**src/rtl/sevenseg_pkg.sv**
```systemverilog
// Shared code-field layout and FSM state types for the seven-segment scan controller.
package sevenseg_pkg;

    localparam int unsigned BLANK_BIT = 6;
    localparam int unsigned DP_BIT    = 5;
    localparam int unsigned DASH_BIT  = 4;

    localparam logic [6:0] CODE_BLANK = 7'b1000000;

    typedef enum logic {
        ScanShow,
        ScanGuard
    } scan_state_e;

    typedef enum logic {
        UpdEmpty,
        UpdFull
    } upd_state_e;

    // A plain "0" digit: no blank, no dp, no dash, value zero.
    function automatic logic code_is_zero(input logic [6:0] code);
        return !code[BLANK_BIT] && !code[DP_BIT] && !code[DASH_BIT] && (code[3:0] == 4'd0);
    endfunction

endpackage

```
**src/rtl/sevenseg_prescale.sv**
```systemverilog
// Free-running digit-interval prescaler: counts 0..DIV-1 while enabled, ticks on DIV-1.
module sevenseg_prescale #(
    parameter int unsigned DIV = 100000
) (
    input  logic clk,
    input  logic rst,
    input  logic en,
    output logic tick
);

    localparam int unsigned    CntW   = $clog2(DIV);
    localparam logic [CntW-1:0] CntMax = CntW'(DIV - 1);

    logic [CntW-1:0] cnt_q, cnt_d;

    always_comb begin
        cnt_d = cnt_q;
        tick  = 1'b0;
        if (en) begin
            if (cnt_q == CntMax) begin
                cnt_d = '0;
                tick  = 1'b1;
            end else begin
                cnt_d = cnt_q + 1'b1;
            end
        end
    end

    always_ff @(posedge clk) begin
        if (rst) begin
            cnt_q <= '0;
        end else begin
            cnt_q <= cnt_d;
        end
    end

endmodule

```
**src/rtl/sevenseg_scan_ctl.sv**
```systemverilog
// Multiplexed seven-segment scan controller with double-buffered frame updates.
// Define SEVENSEG_LZB_EN to enable leading-zero blanking.
module sevenseg_scan_ctl
    import sevenseg_pkg::*;
#(
    parameter int unsigned NDIGITS = 8,
    parameter int unsigned DIV     = 100000
) (
    input  logic                   clk,
    input  logic                   rst,
    input  logic                   wr_valid,
    input  logic [7*NDIGITS-1:0]   wr_data,
    output logic                   wr_ready,
    output logic [6:0]             d,
    output logic [NDIGITS-1:0]     an_n
);

    localparam int unsigned IdxW = $clog2(NDIGITS);

    scan_state_e          scan_q, scan_d;
    upd_state_e           upd_q, upd_d;
    logic [IdxW-1:0]      idx_q, idx_d;
    logic [7*NDIGITS-1:0] shadow_q, shadow_d;
    logic [7*NDIGITS-1:0] pending_q, pending_d;
    logic [6:0]           d_q, d_d;
    logic [NDIGITS-1:0]   an_n_q, an_n_d;

    logic                 presc_en;
    logic                 tick;
    logic                 boundary;
    logic [6:0]           cur_code;
    logic [NDIGITS-1:0]   lzb_mask;
    logic                 lzb_sel;

    assign presc_en = (scan_q == ScanShow);

    sevenseg_prescale #(
        .DIV (DIV)
    ) u_prescale (
        .clk  (clk),
        .rst  (rst),
        .en   (presc_en),
        .tick (tick)
    );

    assign boundary = (scan_q == ScanGuard) && (idx_q == IdxW'(NDIGITS - 1));
    assign wr_ready = (upd_q == UpdEmpty);

    always_comb begin
        scan_d = scan_q;
        idx_d  = idx_q;
        case (scan_q)
            ScanShow: begin
                if (tick) scan_d = ScanGuard;
            end
            ScanGuard: begin
                scan_d = ScanShow;
                idx_d  = (idx_q == IdxW'(NDIGITS - 1)) ? '0 : idx_q + 1'b1;
            end
            default: scan_d = ScanShow;
        endcase
    end

    // Shadow only ever changes at the frame boundary, so a frame is never torn mid-scan.
    always_comb begin
        upd_d     = upd_q;
        shadow_d  = shadow_q;
        pending_d = pending_q;
        case (upd_q)
            UpdEmpty: begin
                if (wr_valid) begin
                    pending_d = wr_data;
                    upd_d     = UpdFull;
                end
            end
            UpdFull: begin
                if (boundary) begin
                    shadow_d = pending_q;
                    upd_d    = UpdEmpty;
                end
            end
            default: upd_d = UpdEmpty;
        endcase
    end

    always_comb begin
        cur_code = CODE_BLANK;
        for (int i = 0; i < NDIGITS; i++) begin
            if (idx_q == IdxW'(i)) cur_code = shadow_q[7*i +: 7];
        end

        lzb_mask = '0;
`ifdef SEVENSEG_LZB_EN
        begin
            logic lead;
            lead = 1'b1;
            for (int i = NDIGITS - 1; i >= 1; i--) begin
                lead        = lead && code_is_zero(shadow_q[7*i +: 7]);
                lzb_mask[i] = lead;
            end
        end
`else
        lzb_mask = '0;
`endif
        lzb_sel = lzb_mask[idx_q];

        an_n_d = '1;
        d_d    = CODE_BLANK;
        if (scan_q == ScanShow) begin
            an_n_d = ~(NDIGITS'(1) << idx_q);
            d_d    = (cur_code[BLANK_BIT] || lzb_sel) ? CODE_BLANK : cur_code;
        end
    end

    always_ff @(posedge clk) begin
        if (rst) begin
            scan_q    <= ScanShow;
            upd_q     <= UpdEmpty;
            idx_q     <= '0;
            shadow_q  <= {NDIGITS{CODE_BLANK}};
            pending_q <= {NDIGITS{CODE_BLANK}};
            d_q       <= CODE_BLANK;
            an_n_q    <= '1;
        end else begin
            scan_q    <= scan_d;
            upd_q     <= upd_d;
            idx_q     <= idx_d;
            shadow_q  <= shadow_d;
            pending_q <= pending_d;
            d_q       <= d_d;
            an_n_q    <= an_n_d;
        end
    end

    assign d    = d_q;
    assign an_n = an_n_q;

endmodule

```
**config.mk**
```make
export PLATFORM = asap7
export DESIGN_NAME = sevenseg_scan_ctl
export DESIGN_NICKNAME = d
export VERILOG_FILES = /design/src/rtl/sevenseg_pkg.sv /design/src/rtl/sevenseg_prescale.sv /design/src/rtl/sevenseg_scan_ctl.sv
export SDC_FILE = /design/constraint.sdc
export NUM_CORES = 1
export LEC_CHECK = 0
export BUFFER_PORTS_ARGS = -buffer_cell BUFx2_ASAP7_75t_R
export CORE_MARGIN = 2.5
export CORE_UTILIZATION = 53
export CORNER = TC
export CTS_BUF_LIST = BUFx16f_ASAP7_75t_R
export DETAILED_ROUTE_END_ITERATION = 16
export HOLD_SLACK_MARGIN = 5.0
export MAX_ROUTING_LAYER = M5
export PLACE_DENSITY = 0.74
export SYNTH_ARGS = -nofsm -noshare
export SYNTH_HDL_FRONTEND = slang
export SYNTH_SLANG_ARGS = --single-unit
export TNS_END_PERCENT = 20
```
**constraint.sdc**
```tcl
# times in ps, capacitances in fF
create_clock -name clk -period 290 [get_ports clk]
set_clock_uncertainty 20 [all_clocks]
set_input_delay 0 -clock clk [delete_from_list [all_inputs] [get_ports clk]]
set_output_delay 0 -clock clk [all_outputs]
set_load 5 [all_outputs]
```
**asap7_excerpts/config.mk**
```make
# Some lines of asap7/config.mk
# A value set with ?= is a default, which the design's own settings replace.
export DONT_USE_CELLS          = *x1p*_ASAP7* *xp*_ASAP7*
export DONT_USE_CELLS          += SDF* ICG*
export IO_PLACER_H             ?= M4
export IO_PLACER_V             ?= M5
export MIN_ROUTING_LAYER       ?= M2
export MIN_CLK_ROUTING_LAYER   ?= M4
export MAX_ROUTING_LAYER       ?= M7
```
**asap7_excerpts/tech.lef**
```lef
# Some lines of asap7/lef/asap7_tech_1x_201209.lef
LAYER M1
  TYPE ROUTING ;
  DIRECTION VERTICAL ;
  PITCH 0.036 ;
  WIDTH 0.018 ;
END M1
LAYER M2
  TYPE ROUTING ;
  DIRECTION HORIZONTAL ;
  WIDTH 0.018 ;
  PITCH 0.045 0.036 ;
END M2
LAYER M3
  TYPE ROUTING ;
  DIRECTION VERTICAL ;
  PITCH 0.036 ;
  WIDTH 0.018 ;
END M3
LAYER M4
  TYPE ROUTING ;
  DIRECTION HORIZONTAL ;
  PITCH 0.048 ;
  WIDTH 0.024 ;
END M4
LAYER M5
  TYPE ROUTING ;
  DIRECTION VERTICAL ;
  PITCH 0.048 ;
  WIDTH 0.024 ;
END M5
LAYER M6
  TYPE ROUTING ;
  DIRECTION HORIZONTAL ;
  PITCH 0.064 ;
  WIDTH 0.032 ;
END M6
LAYER M7
  TYPE ROUTING ;
  DIRECTION VERTICAL ;
  PITCH 0.064 ;
  WIDTH 0.032 ;
  TYPE ROUTING ;
  DIRECTION VERTICAL ;
END M7
# Some lines of asap7/lef/asap7sc7p5t_28_R_1x_220121a.lef
SITE asap7sc7p5t
  CLASS CORE ;
  SIZE 0.054 BY 0.270 ;
END asap7sc7p5t
```
**asap7_excerpts/setRC.tcl**
```tcl
# Some lines of asap7/setRC.tcl
# Resistance in kohm and capacitance in fF, per um of wire. Final timing uses extracted values instead.
set_layer_rc -layer M2 -resistance 4.62311E-02 -capacitance 1.84542E-01
set_layer_rc -layer M3 -resistance 3.63251E-02 -capacitance 1.53955E-01
set_layer_rc -layer M4 -resistance 2.03083E-02 -capacitance 1.89434E-01
set_layer_rc -layer M5 -resistance 1.93005E-02 -capacitance 1.71593E-01
set_layer_rc -layer M6 -resistance 1.18619E-02 -capacitance 1.76146E-01
set_layer_rc -layer M7 -resistance 1.25311E-02 -capacitance 1.47030E-01
set_wire_rc -signal -resistance 3.23151E-02 -capacitance 1.73323E-01
set_wire_rc -clock -resistance 5.13971E-02 -capacitance 1.44549E-01
```
**asap7_excerpts/cells.lib**
```liberty
/* Parts of the Liberty data used for synthesis and timing (excerpt, values as in the source).
   Cells: for some kinds of gate, the type with the most instances after synthesis of run 1. Some
   cells of the worst setup path after layout of run 1 are included. Some of that path's arcs have
   their delay table, with only the index points near the path's slews and loads. All files have the
   units and conditions of the first. Other cells, attributes and tables are omitted. */
/* asap7/lib/NLDM/asap7sc7p5t_INVBUF_RVT_TT_nldm_220122.lib.gz */
library (asap7sc7p5t_INVBUF_RVT_TT_nldm_211120) {
  delay_model : table_lookup;
  capacitive_load_unit (1,ff);
  leakage_power_unit : "1pW";
  time_unit : "1ps";
  voltage_unit : "1V";
  nom_temperature : 25;
  nom_voltage : 0.7;
  operating_conditions (PVT_0P7V_25C) {
    process : 1;
    temperature : 25;
    voltage : 0.7;
  }
  cell (INVx1_ASAP7_75t_R) {
    area : 0.04374;
    leakage_power () {
      value : 51.1588;
    }
    pin (Y) {
      direction : output;
      function : "!A";
      max_capacitance : 46.08;
    }
    pin (A) {
      direction : input;
      capacitance : 0.619928;
      rise_capacitance : 0.619928;
      fall_capacitance : 0.619647;
    }
  }
}
/* asap7/lib/NLDM/asap7sc7p5t_OA_RVT_TT_nldm_211120.lib.gz */
library (asap7sc7p5t_OA_RVT_TT_nldm_211120) {
  lu_table_template (delay_template_7x7_x1) {
    variable_1 : input_net_transition;
    variable_2 : total_output_net_capacitance;
  }
  cell (OA211x2_ASAP7_75t_R) {
    area : 0.11664;
    leakage_power () {
      value : 158.446;
    }
    pin (Y) {
      direction : output;
      function : "(A1 * B * C) + (A2 * B * C)";
      max_capacitance : 92.16;
    }
    pin (A1) {
      direction : input;
      capacitance : 0.488092;
      rise_capacitance : 0.483123;
      fall_capacitance : 0.488092;
    }
    pin (A2) {
      direction : input;
      capacitance : 0.516908;
      rise_capacitance : 0.516651;
      fall_capacitance : 0.516908;
    }
    pin (B) {
      direction : input;
      capacitance : 0.393812;
      rise_capacitance : 0.393812;
      fall_capacitance : 0.387549;
    }
    pin (C) {
      direction : input;
      capacitance : 0.404454;
      rise_capacitance : 0.404454;
      fall_capacitance : 0.395856;
    }
  }
  cell (OAI21x1_ASAP7_75t_R) {
    area : 0.11664;
    pin (Y) {
      direction : output;
      function : "(!A1 * !A2) + (!B)";
      max_capacitance : 46.08;
      timing () {
        related_pin : "A2";
        timing_sense : negative_unate;
        timing_type : combinational;
        cell_rise (delay_template_7x7_x1) {
          index_1 ("10, 20, 40");
          index_2 ("0.72, 1.44");
          values ( \
            "11.6909, 14.5349", \
            "14.1583, 17.2087", \
            "17.7709, 21.4119" \
          );
        }
      }
    }
    pin (A1) {
      direction : input;
      capacitance : 1.1124;
      rise_capacitance : 1.1124;
      fall_capacitance : 1.09705;
    }
    pin (A2) {
      direction : input;
      capacitance : 0.952497;
      rise_capacitance : 0.952497;
      fall_capacitance : 0.952422;
    }
    pin (B) {
      direction : input;
      capacitance : 1.25069;
      rise_capacitance : 1.24855;
      fall_capacitance : 1.25069;
    }
  }
}
/* asap7/lib/NLDM/asap7sc7p5t_SEQ_RVT_TT_nldm_220123.lib */
library (asap7sc7p5t_SEQ_RVT_TT_nldm_220123) {
  lu_table_template (delay_template_7x7) {
    variable_1 : input_net_transition;
    variable_2 : total_output_net_capacitance;
  }
  cell (DFFHQNx1_ASAP7_75t_R) {
    area : 0.2916;
    leakage_power () {
      value : 229.737;
    }
    pin (QN) {
      direction : output;
      function : "IQN";
      max_capacitance : 46.08;
      timing () {
        related_pin : "CLK";
        timing_sense : non_unate;
        timing_type : rising_edge;
        cell_fall (delay_template_7x7) {
          index_1 ("10, 20, 40");
          index_2 ("0.72, 1.44");
          values ( \
            "47.1353, 52.3665", \
            "50.4067, 55.6394", \
            "56.0443, 61.2689" \
          );
        }
      }
    }
    pin (CLK) {
      direction : input;
      capacitance : 0.474736;
      rise_capacitance : 0.474467;
      fall_capacitance : 0.474736;
    }
    pin (D) {
      direction : input;
      capacitance : 0.558822;
      rise_capacitance : 0.558822;
      fall_capacitance : 0.555706;
    }
    ff (IQN,IQNN) {
      clocked_on : "CLK";
      next_state : "!D";
    }
  }
}
/* asap7/lib/NLDM/asap7sc7p5t_SIMPLE_RVT_TT_nldm_211120.lib.gz */
library (asap7sc7p5t_SIMPLE_RVT_TT_nldm_211120) {
  lu_table_template (delay_template_7x7_x1) {
    variable_1 : input_net_transition;
    variable_2 : total_output_net_capacitance;
  }
  cell (AND3x2_ASAP7_75t_R) {
    area : 0.10206;
    pin (Y) {
      direction : output;
      function : "(A * B * C)";
      max_capacitance : 92.16;
      timing () {
        related_pin : "B";
        timing_sense : positive_unate;
        timing_type : combinational;
        cell_rise (delay_template_7x7_x1) {
          index_1 ("10, 20, 40, 80");
          index_2 ("1.44, 2.88");
          values ( \
            "29.0595, 33.2905", \
            "31.3807, 35.5937", \
            "35.785, 40.0174", \
            "42.7308, 47.1305" \
          );
        }
      }
    }
    pin (A) {
      direction : input;
      capacitance : 0.590458;
      rise_capacitance : 0.589166;
      fall_capacitance : 0.590458;
    }
    pin (B) {
      direction : input;
      capacitance : 0.550805;
      rise_capacitance : 0.550805;
      fall_capacitance : 0.539369;
    }
    pin (C) {
      direction : input;
      capacitance : 0.584114;
      rise_capacitance : 0.584114;
      fall_capacitance : 0.571866;
    }
  }
  cell (NAND2x1_ASAP7_75t_R) {
    area : 0.08748;
    leakage_power () {
      value : 91.2355;
    }
    pin (Y) {
      direction : output;
      function : "(!A) + (!B)";
      max_capacitance : 46.08;
    }
    pin (A) {
      direction : input;
      capacitance : 0.990183;
      rise_capacitance : 0.990183;
      fall_capacitance : 0.953971;
    }
    pin (B) {
      direction : input;
      capacitance : 0.990331;
      rise_capacitance : 0.988843;
      fall_capacitance : 0.990331;
    }
  }
  cell (OR4x1_ASAP7_75t_R) {
    area : 0.10206;
    pin (Y) {
      direction : output;
      function : "(A) + (B) + (C) + (D)";
      max_capacitance : 46.08;
      timing () {
        related_pin : "D";
        timing_sense : positive_unate;
        timing_type : combinational;
        cell_fall (delay_template_7x7_x1) {
          index_1 ("10, 20, 40");
          index_2 ("0.72, 1.44");
          values ( \
            "37.6846, 41.7428", \
            "39.549, 43.6281", \
            "42.9612, 47.0284" \
          );
        }
      }
    }
    pin (A) {
      direction : input;
      capacitance : 0.596175;
      rise_capacitance : 0.596175;
      fall_capacitance : 0.592498;
    }
    pin (B) {
      direction : input;
      capacitance : 0.551855;
      rise_capacitance : 0.541074;
      fall_capacitance : 0.551855;
    }
    pin (C) {
      direction : input;
      capacitance : 0.547777;
      rise_capacitance : 0.537029;
      fall_capacitance : 0.547777;
    }
    pin (D) {
      direction : input;
      capacitance : 0.567232;
      rise_capacitance : 0.554792;
      fall_capacitance : 0.567232;
    }
  }
  cell (OR4x2_ASAP7_75t_R) {
    area : 0.11664;
    pin (Y) {
      direction : output;
      function : "(A) + (B) + (C) + (D)";
      max_capacitance : 92.16;
      timing () {
        related_pin : "A";
        timing_sense : positive_unate;
        timing_type : combinational;
        cell_fall (delay_template_7x7_x1) {
          index_1 ("5, 10, 20");
          index_2 ("1.44, 2.88, 5.76, 11.52");
          values ( \
            "40.6412, 45.3534, 52.7577, 64.7591", \
            "41.4652, 46.1792, 53.568, 65.5786", \
            "43.6677, 48.3726, 55.7825, 67.7893" \
          );
        }
      }
    }
    pin (A) {
      direction : input;
      capacitance : 0.594252;
      rise_capacitance : 0.594252;
      fall_capacitance : 0.593237;
    }
    pin (B) {
      direction : input;
      capacitance : 0.551577;
      rise_capacitance : 0.539858;
      fall_capacitance : 0.551577;
    }
    pin (C) {
      direction : input;
      capacitance : 0.548324;
      rise_capacitance : 0.536945;
      fall_capacitance : 0.548324;
    }
    pin (D) {
      direction : input;
      capacitance : 0.565738;
      rise_capacitance : 0.553435;
      fall_capacitance : 0.565738;
    }
  }
  cell (OR5x1_ASAP7_75t_R) {
    area : 0.11664;
    pin (Y) {
      direction : output;
      function : "(A) + (B) + (C) + (D) + (E)";
      max_capacitance : 46.08;
      timing () {
        related_pin : "D";
        timing_sense : positive_unate;
        timing_type : combinational;
        cell_fall (delay_template_7x7_x1) {
          index_1 ("20, 40, 80");
          index_2 ("2.88, 5.76, 11.52");
          values ( \
            "59.6515, 71.5095, 92.0576", \
            "63.1926, 75.0521, 95.6129", \
            "68.937, 80.9289, 101.544" \
          );
        }
      }
    }
    pin (A) {
      direction : input;
      capacitance : 0.516661;
      rise_capacitance : 0.516661;
      fall_capacitance : 0.515297;
    }
    pin (B) {
      direction : input;
      capacitance : 0.469667;
      rise_capacitance : 0.458156;
      fall_capacitance : 0.469667;
    }
    pin (C) {
      direction : input;
      capacitance : 0.468006;
      rise_capacitance : 0.456165;
      fall_capacitance : 0.468006;
    }
    pin (D) {
      direction : input;
      capacitance : 0.468636;
      rise_capacitance : 0.457041;
      fall_capacitance : 0.468636;
    }
    pin (E) {
      direction : input;
      capacitance : 0.505944;
      rise_capacitance : 0.493509;
      fall_capacitance : 0.505944;
    }
  }
}
```
* Use of the excerpt's cells after synthesis of run 1
Cells by type:
- DFFHQNx1 | number 149, area 43.448 µm²
- NAND2x1 | number 138, area 12.072 µm²
- OA211x2 | number 99, area 11.547 µm²
- INVx1 | number 75, area 3.280 µm²
- OR4x1 | number 12, area 1.225 µm²
- OAI21x1 | number 8, area 0.933 µm²
- OR5x1 | number 2, area 0.233 µm²
- OR4x2 | number 1, area 0.117 µm²
- AND3x2 | number 1, area 0.102 µm²
- types not in the excerpt (28) | number 192, area 18.458 µm²
- all cells | number 677, area 91.417 µm²

* Cell delays on the worst setup path of the routed design of run 1
With extracted wires. A load is pins plus wire; the timer also models wire resistance, so a delay can differ from the table's value at that load.
Start of the path: path kind reg2reg, launch clock arrival 58.5 ps
Arcs:
- DFFHQNx1 | pins CLK->QN, transitions rise->fall, wire delay to the input 0.0 ps, input slew 11.9 ps, load capacitance 1.32 fF, cell delay 52.0 ps, output arrival 110.5 ps
- OR4x1 | pins D->Y, transitions fall->fall, wire delay to the input 0.1 ps, input slew 23.8 ps, load capacitance 0.77 fF, cell delay 40.5 ps, output arrival 151.1 ps
- OR4x2 | pins A->Y, transitions fall->fall, wire delay to the input 0.1 ps, input slew 14.2 ps, load capacitance 5.15 fF, cell delay 52.6 ps, output arrival 203.8 ps
- OR5x1 | pins D->Y, transitions fall->fall, wire delay to the input 0.7 ps, input slew 31.9 ps, load capacitance 3.38 fF, cell delay 63.7 ps, output arrival 268.2 ps
- OAI21x1 | pins A2->Y, transitions fall->rise, wire delay to the input 0.3 ps, input slew 36.5 ps, load capacitance 0.77 fF, cell delay 17.4 ps, output arrival 285.9 ps
- AND3x2 | pins B->Y, transitions rise->rise, wire delay to the input 0.1 ps, input slew 20.4 ps, load capacitance 0.61 fF, cell delay 29.0 ps, output arrival 315.0 ps
At the end point: data arrival time 315.0 ps, data required time 313.6 ps, setup slack -1.4 ps

==> results of run 1 <==
[routing by layer]
metal | share of wire [%] | wire length (microns) | up-vias | global-route usage [%]
M5 | 4.4 | 88 | 0 | 2.65
M3 | 51 | 1020 | 344 | 14.7
M7 | 0 | 0 | - | -
M2 | 36 | 722 | 3688 | 14.8
M6 | 0 | 0 | 0 | -
M4 | 8.7 | 175 | 67 | 3.12
M1 | - | - | 2846 | -
[path summary, 6_finish.rpt]
path / depth (start not counted) / endpoint
max: 5 / u_prescale.cnt_q[16]
min: 5 / pending_q[12]
max reg2reg: 5 / u_prescale.cnt_q[16]
min reg2reg: 2 / shadow_q[6]
[what timing repair did]
action	in CTS	in global routing
gates resized for setup	2	1
hold endpoints to repair	84	50
pin swaps	2	2
hold buffers	175	34
setup endpoints to repair	7	11
[sequential cells by signal, indices dropped and copies added, names as in the netlist]
signal            count
pending_q            56
u_prescale.cnt_q     17
an_n                  8
shadow_q             56
d                     7
upd_q                 1
scan_q                1
idx_q                 3
[stage by stage]
step                      TNS [ps]  power (mW)  utilization, %  setup WS (ps)
after floorplan              -83.7       0.725               -          -17.9
after detailed placement     -20.4       0.747            60.0          -9.45
after global placement       -9.17       0.746            60.0          -6.09
after global routing         -6.61        1.62            73.9          -3.87
after CTS                   -0.139        1.58            72.4         -0.139
final                        -1.41        1.59            73.9          -1.41
[cell type report]
| type | instances | area (sq um) |
|---|---|---|
| flip-flops and latches | 149 | 43.4 |
| fillers | 748 | 43.3 |
| multi-input cells | 400 | 40.7 |
| repair buffers | 318 | 24.5 |
| clock buffers | 22 | 7.06 |
| inverters | 77 | 3.46 |
| well taps | 94 | 2.74 |
| clock inverters | 10 | 0.671 |
[cell families (layout without fill, tap and decap cells)]
family / count (synthesis) / count (layout) / share of synthesized area [%]
AND/OR/NAND/NOR: 228 / 228 / 22.3
AO/OA/AOI/OAI: 162 / 162 / 20.4
flip-flops: 149 / 149 / 47.5
buffers and inverters: 128 / 427 / 7.97
XOR/XNOR: 10 / 10 / 1.77
[critical path: stages, from the launching register on]
cell and delay (ps):
DFFHQNx1_ASAP7_75t_R 52, OR4x1_ASAP7_75t_R 40, OR4x2_ASAP7_75t_R 53, OR5x1_ASAP7_75t_R 64, OAI21x1_ASAP7_75t_R 17, AND3x2_ASAP7_75t_R 29
[power by group through the flow]
stage	clock (mW)	sequential, mW	combinational, mW
final	0.802	0.652	0.136
after global routing	0.825	0.652	0.142
after CTS	0.807	0.652	0.124
after detailed placement	0	0.666	0.0804
after global placement	0	0.666	0.0794
after floorplan	0	0.666	0.0597
[layout by cell type (no fill, tap or decap), types with 4 or more instances in the layout]
master                count
INVx2_ASAP7_75t_R         9
OR4x1_ASAP7_75t_R        11
BUFx16f_ASAP7_75t_R      22
BUFx3_ASAP7_75t_R        27
OA21x2_ASAP7_75t_R        8
OAI22x1_ASAP7_75t_R       6
BUFx2_ASAP7_75t_R       283
BUFx6f_ASAP7_75t_R        5
OR2x2_ASAP7_75t_R        15
DFFHQNx1_ASAP7_75t_R    149
XOR2x2_ASAP7_75t_R        7
AO21x1_ASAP7_75t_R       25
AOI21x1_ASAP7_75t_R       4
OR3x1_ASAP7_75t_R        19
OA211x2_ASAP7_75t_R      99
AND3x1_ASAP7_75t_R        9
NAND2x1_ASAP7_75t_R     138
AND2x2_ASAP7_75t_R       26
OAI21x1_ASAP7_75t_R       8
INVx1_ASAP7_75t_R        73
==> flow_summary_export.csv, run 1 <==
group,metric,value,unit
synth,syn-instance-count,677,
synth,ys_top_cells_by_count,"149 x DFFHQNx1_ASAP7_75t_R, 138 x NAND2x1_ASAP7_75t_R, 99 x OA211x2_ASAP7_75t_R, 75 x INVx1_ASAP7_75t_R, 45 x BUFx2_ASAP7_75t_R",
synth,mappedNetlistNets,736,
pwr,seq_power_share,41.0,%
sta,report.final.slew_viol_count,0,
pwr,leakage,123,nW
sta,post-route-period-util,100,%
synth,synth_top_cell_by_area,"DFFHQNx1_ASAP7_75t_R",
clocking,number_of_h_tree_levels,4,
floorplan,die_height,18.1,microns
floorplan,floorplan.die.width,18.1,microns
synth,sequential_area_share_after_synthesis,47.5,%
sta,finalCriticalPeriod,291,ps
placement,routabilityCongestion,0.627,
setup_path,crit_arrival,315,ps
global_route,grt_max_degree,70,
sta,report.final.hold_viol_count,0,
routing,drt_pre_antenna_iters,4,
routing,dr_total_vias,6945,
placement,place_hpwl,1260,microns
sta,max_clock_freq,3.43,GHz
status,outcome,"finished with violations",
finish,num-nets-final,1022,
floorplan,core_area,166,sq um
global_route,track_usage,9.42,%
finish,finish.cell_count_without_fillers,1070,
setup_path,critical_path_required,314,ps
clocking,tritoncts_clock_tree,"built",
synth,yosys_top_cell_area_share,47.5,%
status,failed_checks,"setup timing",
clocking,cts.reportedPaths.clkPinSlew,12,ps
placement,place_area,99.5,sq um
pwr,combinational_group_share_of_total_power,8.5,%
synth,asr_flop_ratio_synth,0,%
floorplan,dieArea,329,sq um
sta,worst_slew_pin_slew,135,ps
sta,setup-violations-final,1,
routing,detail_route.iter0.violations,184,
sta,layout_setup_ws,-1.41,ps
setup_path,start_kind,"flip-flop",
setup_path,crit_fanout,8,
worst_hold_path,min-delay-start,"wr_data[12]",
synth,ys.flop_type,"DFFHQNx1_ASAP7_75t_R",
floorplan,initial_utilization,55.1,%
pwr,p_sw,344,uW
pwr,p_clk_share,50.5,%
clocking,post_cts_setup_buffer_count,0,
finish,syn_to_final_growth,34.1,%
floorplan,total_i_o_pin_count,75,
pwr,sw_share,21.6,%
global_route,via_count_of_the_first_global_routing_pass,6547,
pwr,power.density,13000,nW/um^2
setup_path,crit_type,"flip-flop to flip-flop",
clocking,cts_buffers,17,
setup_path,worst-r2r-setup-slack,-1,ps
clocking,clk_root_buffer_cell,"BUFx16f_ASAP7_75t_R",
pwr,vdd.ir_drop.worst,5.80,mV
placement,dpl.cell_count,829,
synth,synth.yosys.warnings,1,
routing,antenna_violating_nets_post_route,0,
sta,relSlewSlack,57.7,%
clocking,clock-sinks,149,
routing,post_drt_via_cell_ratio,6.49,
clocking,latest_clock_arrival_within_the_worst_skew_pair,62,ps
global_route,grt_first_pass_wirelength,3100,microns
synth,cell_area_after_synthesis,91.4,sq um
finish,antennaDiodeCount,0,
synth,synth_cell_types,37,
routing,postRouteWirelength,2010,microns
finish,final_layout_size_suffix_gt1_share,53.6,%
worst_hold_path,class_of_the_tightest_hold_or_removal_check,"primary input to flip-flop",
sta,rsz0062_at_grt,"true",
floorplan,rows,47,
setup_path,critical_path.reg2reg.startpoint,"u_prescale.cnt_q[5]",
clocking,clock_path_buffers,2,
finish,final_cell_area,123,sq um
sta,hold-worst-slack,3.69,ps
synth,synthesis.area_per_instance,0.135,sq um
global_route,gr-total-overflow,0,
routing,post_drt_wl_per_cell,1.88,microns
placement,place.port_buffers,74,
pwr,p_int,1.25,mW
setup_path,worst_setup_path_end_kind,"flip-flop",
setup_path,setup.worst_path.start,"u_prescale.cnt_q[5]",
synth,postSynthRegisterBits,149,
synth,synthMostInstantiatedCell,"DFFHQNx1_ASAP7_75t_R",
synth,ys_top_cells_by_area,"DFFHQNx1_ASAP7_75t_R 48%, NAND2x1_ASAP7_75t_R 13%, OA211x2_ASAP7_75t_R 13%, BUFx2_ASAP7_75t_R 3.6%, INVx1_ASAP7_75t_R 3.6%",
job,cap_violations,0,
routing,route.detailed.drc,0,
Power figures use the tool's default switching activity.
==> run 2, diff against run 1 <==
==> constraint.sdc (replaced) <==
# times in ps, capacitances in fF
create_clock -name clk -period 290 [get_ports clk]
set_clock_uncertainty 20 [all_clocks]
set_input_delay 29 -clock clk [delete_from_list [all_inputs] [get_ports clk]]
set_output_delay 29 -clock clk [all_outputs]
set_load 5 [all_outputs]
==> flow_summary_export.csv, run 2 (synthesis gave the netlist of run 1 again) <==
group,metric,value,unit
finish,seqCellArea,43.4,sq um
setup_path,cp_slowest_stage_delay,64,ps
routing,route.detailed.drc,0,
finish,syn_to_final_growth,25.8,%
finish,final_layout_size_suffix_gt1_share,48.1,%
sta,setup-violations-final,1,
routing,antenna_violating_nets_post_route,0,
sta,finalCriticalPeriod,291,ps
global_route,via_count_of_the_first_global_routing_pass,6157,
sta,rsz0062_at_grt,"true",
finish,final_cell_area,115,sq um
pwr,power.density,13500,nW/um^2
clocking,clock_path_buffers,2,
sta,post-route-period-util,100,%
status,outcome,"finished with violations",
global_route,track_usage,8.98,%
sta,relSlewSlack,56.4,%
finish,fill_cells,781,
global_route,use_m2,14.2,%
status,failed_checks,"setup timing",
finish,num-nets-final,919,
routing,post_drt_wl_per_cell,1.90,microns
global_route,gr-total-overflow,0,
clocking,latest_clock_arrival_within_the_worst_skew_pair,63,ps
pwr,design_power_total,1.56,mW
floorplan,rows,47,
setup_path,crit_type,"flip-flop to flip-flop",
global_route,grt_max_degree,70,
finish,antennaDiodeCount,0,
placement,place_area,99.5,sq um
setup_path,crit_arrival,314,ps
routing,dr_total_vias,6338,
pwr,p_sw,333,uW
floorplan,floorplan.die.width,18.1,microns
pwr,combinational_group_share_of_total_power,6.8,%
routing,detail_route.iter0.violations,201,
floorplan,dieArea,329,sq um
global_route,busiest_layer,"M2",
worst_hold_path,class_of_the_tightest_hold_or_removal_check,"primary input to flip-flop",
pwr,seq_power_share,41.8,%
pwr,vdd.ir_drop.worst,5.84,mV
finish,most-common-layout-cells,"180 x BUFx2_ASAP7_75t_R, 149 x DFFHQNx1_ASAP7_75t_R, 138 x NAND2x1_ASAP7_75t_R",
pwr,p_clk_share,51.4,%
clocking,number_of_h_tree_levels,4,
floorplan,core_area,166,sq um
setup_path,worst_setup_path_end_kind,"flip-flop",
global_route,grt_first_pass_wirelength,2950,microns
sta,max_clock_freq,3.43,GHz
clocking,cts_buffers,17,
pwr,sw_share,21.4,%
clocking,tritoncts_clock_tree,"built",
finish,mostFrequentLayoutCell,"BUFx2_ASAP7_75t_R",
sta,report.final.hold_viol_count,0,
sta,worst_slew_pin_slew,140,ps
placement,routabilityCongestion,0.627,
sta,report.final.slew_viol_count,0,
pwr,leakage,114,nW
routing,post_drt_via_cell_ratio,6.55,
finish,layout_top_registers,"pending_q (56), shadow_q (56), u_prescale.cnt_q (17)",
global_route,grtUsagem4,3.14,%
routing,drt_pre_antenna_iters,4,
floorplan,initial_utilization,55.1,%
sta,hold-worst-slack,7.32,ps
setup_path,timing.critical_path.cells,"OR4x1, OR4x2, OR5x1, OAI21x1, AND3x2",
sta,layout_setup_ws,-1.19,ps
clocking,cts.reportedPaths.clkPinSlew,12,ps
finish,multi_input_area,40.7,sq um
floorplan,total_i_o_pin_count,75,
placement,pre_cts_ws,-9.45,ps
setup_path,start_kind,"flip-flop",
routing,postRouteWirelength,1840,microns
clocking,clk_root_buffer_cell,"BUFx16f_ASAP7_75t_R",
job,cap_violations,0,
placement,place.port_buffers,74,
setup_path,critical_path_required,313,ps
setup_path,crit_fanout,8,
setup_path,timing.critical_path.slowest_stage_cell,"OR5x1_ASAP7_75t_R",
global_route,grt_use_m3,13.6,%
finish,final_core_utilization,69.4,%
clocking,clock-sinks,149,
floorplan,die_height,18.1,microns
pwr,p_int,1.22,mW
placement,place_hpwl,1260,microns
[run 2: changes by cell type in the layout (fill, tap and decap cells not counted)]
cell	delta
BUFx2_ASAP7_75t_R	-103
[run 2: path summary, 6_finish.rpt]
path                          endpoint           startpoint  cells past startpoint  slack, ps
hold / removal           pending_q[55]          wr_data[55]                      4          7
setup / recovery  u_prescale.cnt_q[16]  u_prescale.cnt_q[5]                      5         -1
setup reg to reg  u_prescale.cnt_q[16]  u_prescale.cnt_q[5]                      5         -1
hold reg to reg            shadow_q[6]         pending_q[6]                      2         48
[run 2: layer usage]
layer / vias up / wire, microns
M3: 279 / 892
M6: 0 / 0
M5: 0 / 89
M4: 67 / 159
M2: 3352 / 695
M1: 2640 / -
M7: - / 0
[run 2: repair_timing]
action | in CTS | in global routing
hold buffers | 106 | 0
setup endpoints to repair | 7 | 12
pin swaps | 2 | 2
setup buffers | 0 | 0
resized for setup | 2 | 1
hold endpoints to repair | 57 | 0
[run 2: final cells by class]
cell class	instances	area share, %
multi-input cells	400	35.4
well taps	94	2.38
inverters	77	3.00
flip-flops and latches	149	37.8
repair buffers	215	14.8
clock inverters	10	0.583
clock buffers	22	6.13
[run 2: stage by stage]
step,setup TNS (ps),instances
floorplan,-83.7,677
global placement,-9.17,829
detailed placement,-20.4,829
CTS,-0.139,967
global route,-6.81,967
finish,-1.19,967
[run 2: power by group through the flow]
| stage | combinational [mW] | sequential (mW) | clock [mW] |
|---|---|---|---|
| after floorplan | 0.0597 | 0.666 | 0 |
| after global placement | 0.0794 | 0.666 | 0 |
| after CTS | 0.104 | 0.652 | 0.807 |
| after detailed placement | 0.0804 | 0.666 | 0 |
| final | 0.106 | 0.651 | 0.800 |
| after global routing | 0.111 | 0.652 | 0.825 |
[run 2: critical path, delay by kind of cell, from the launching register on]
kind / cells / cell delay [ps]
AO/OA/AOI/OAI: 1 / 17
flip-flops: 1 / 52
AND/OR/NAND/NOR: 4 / 186
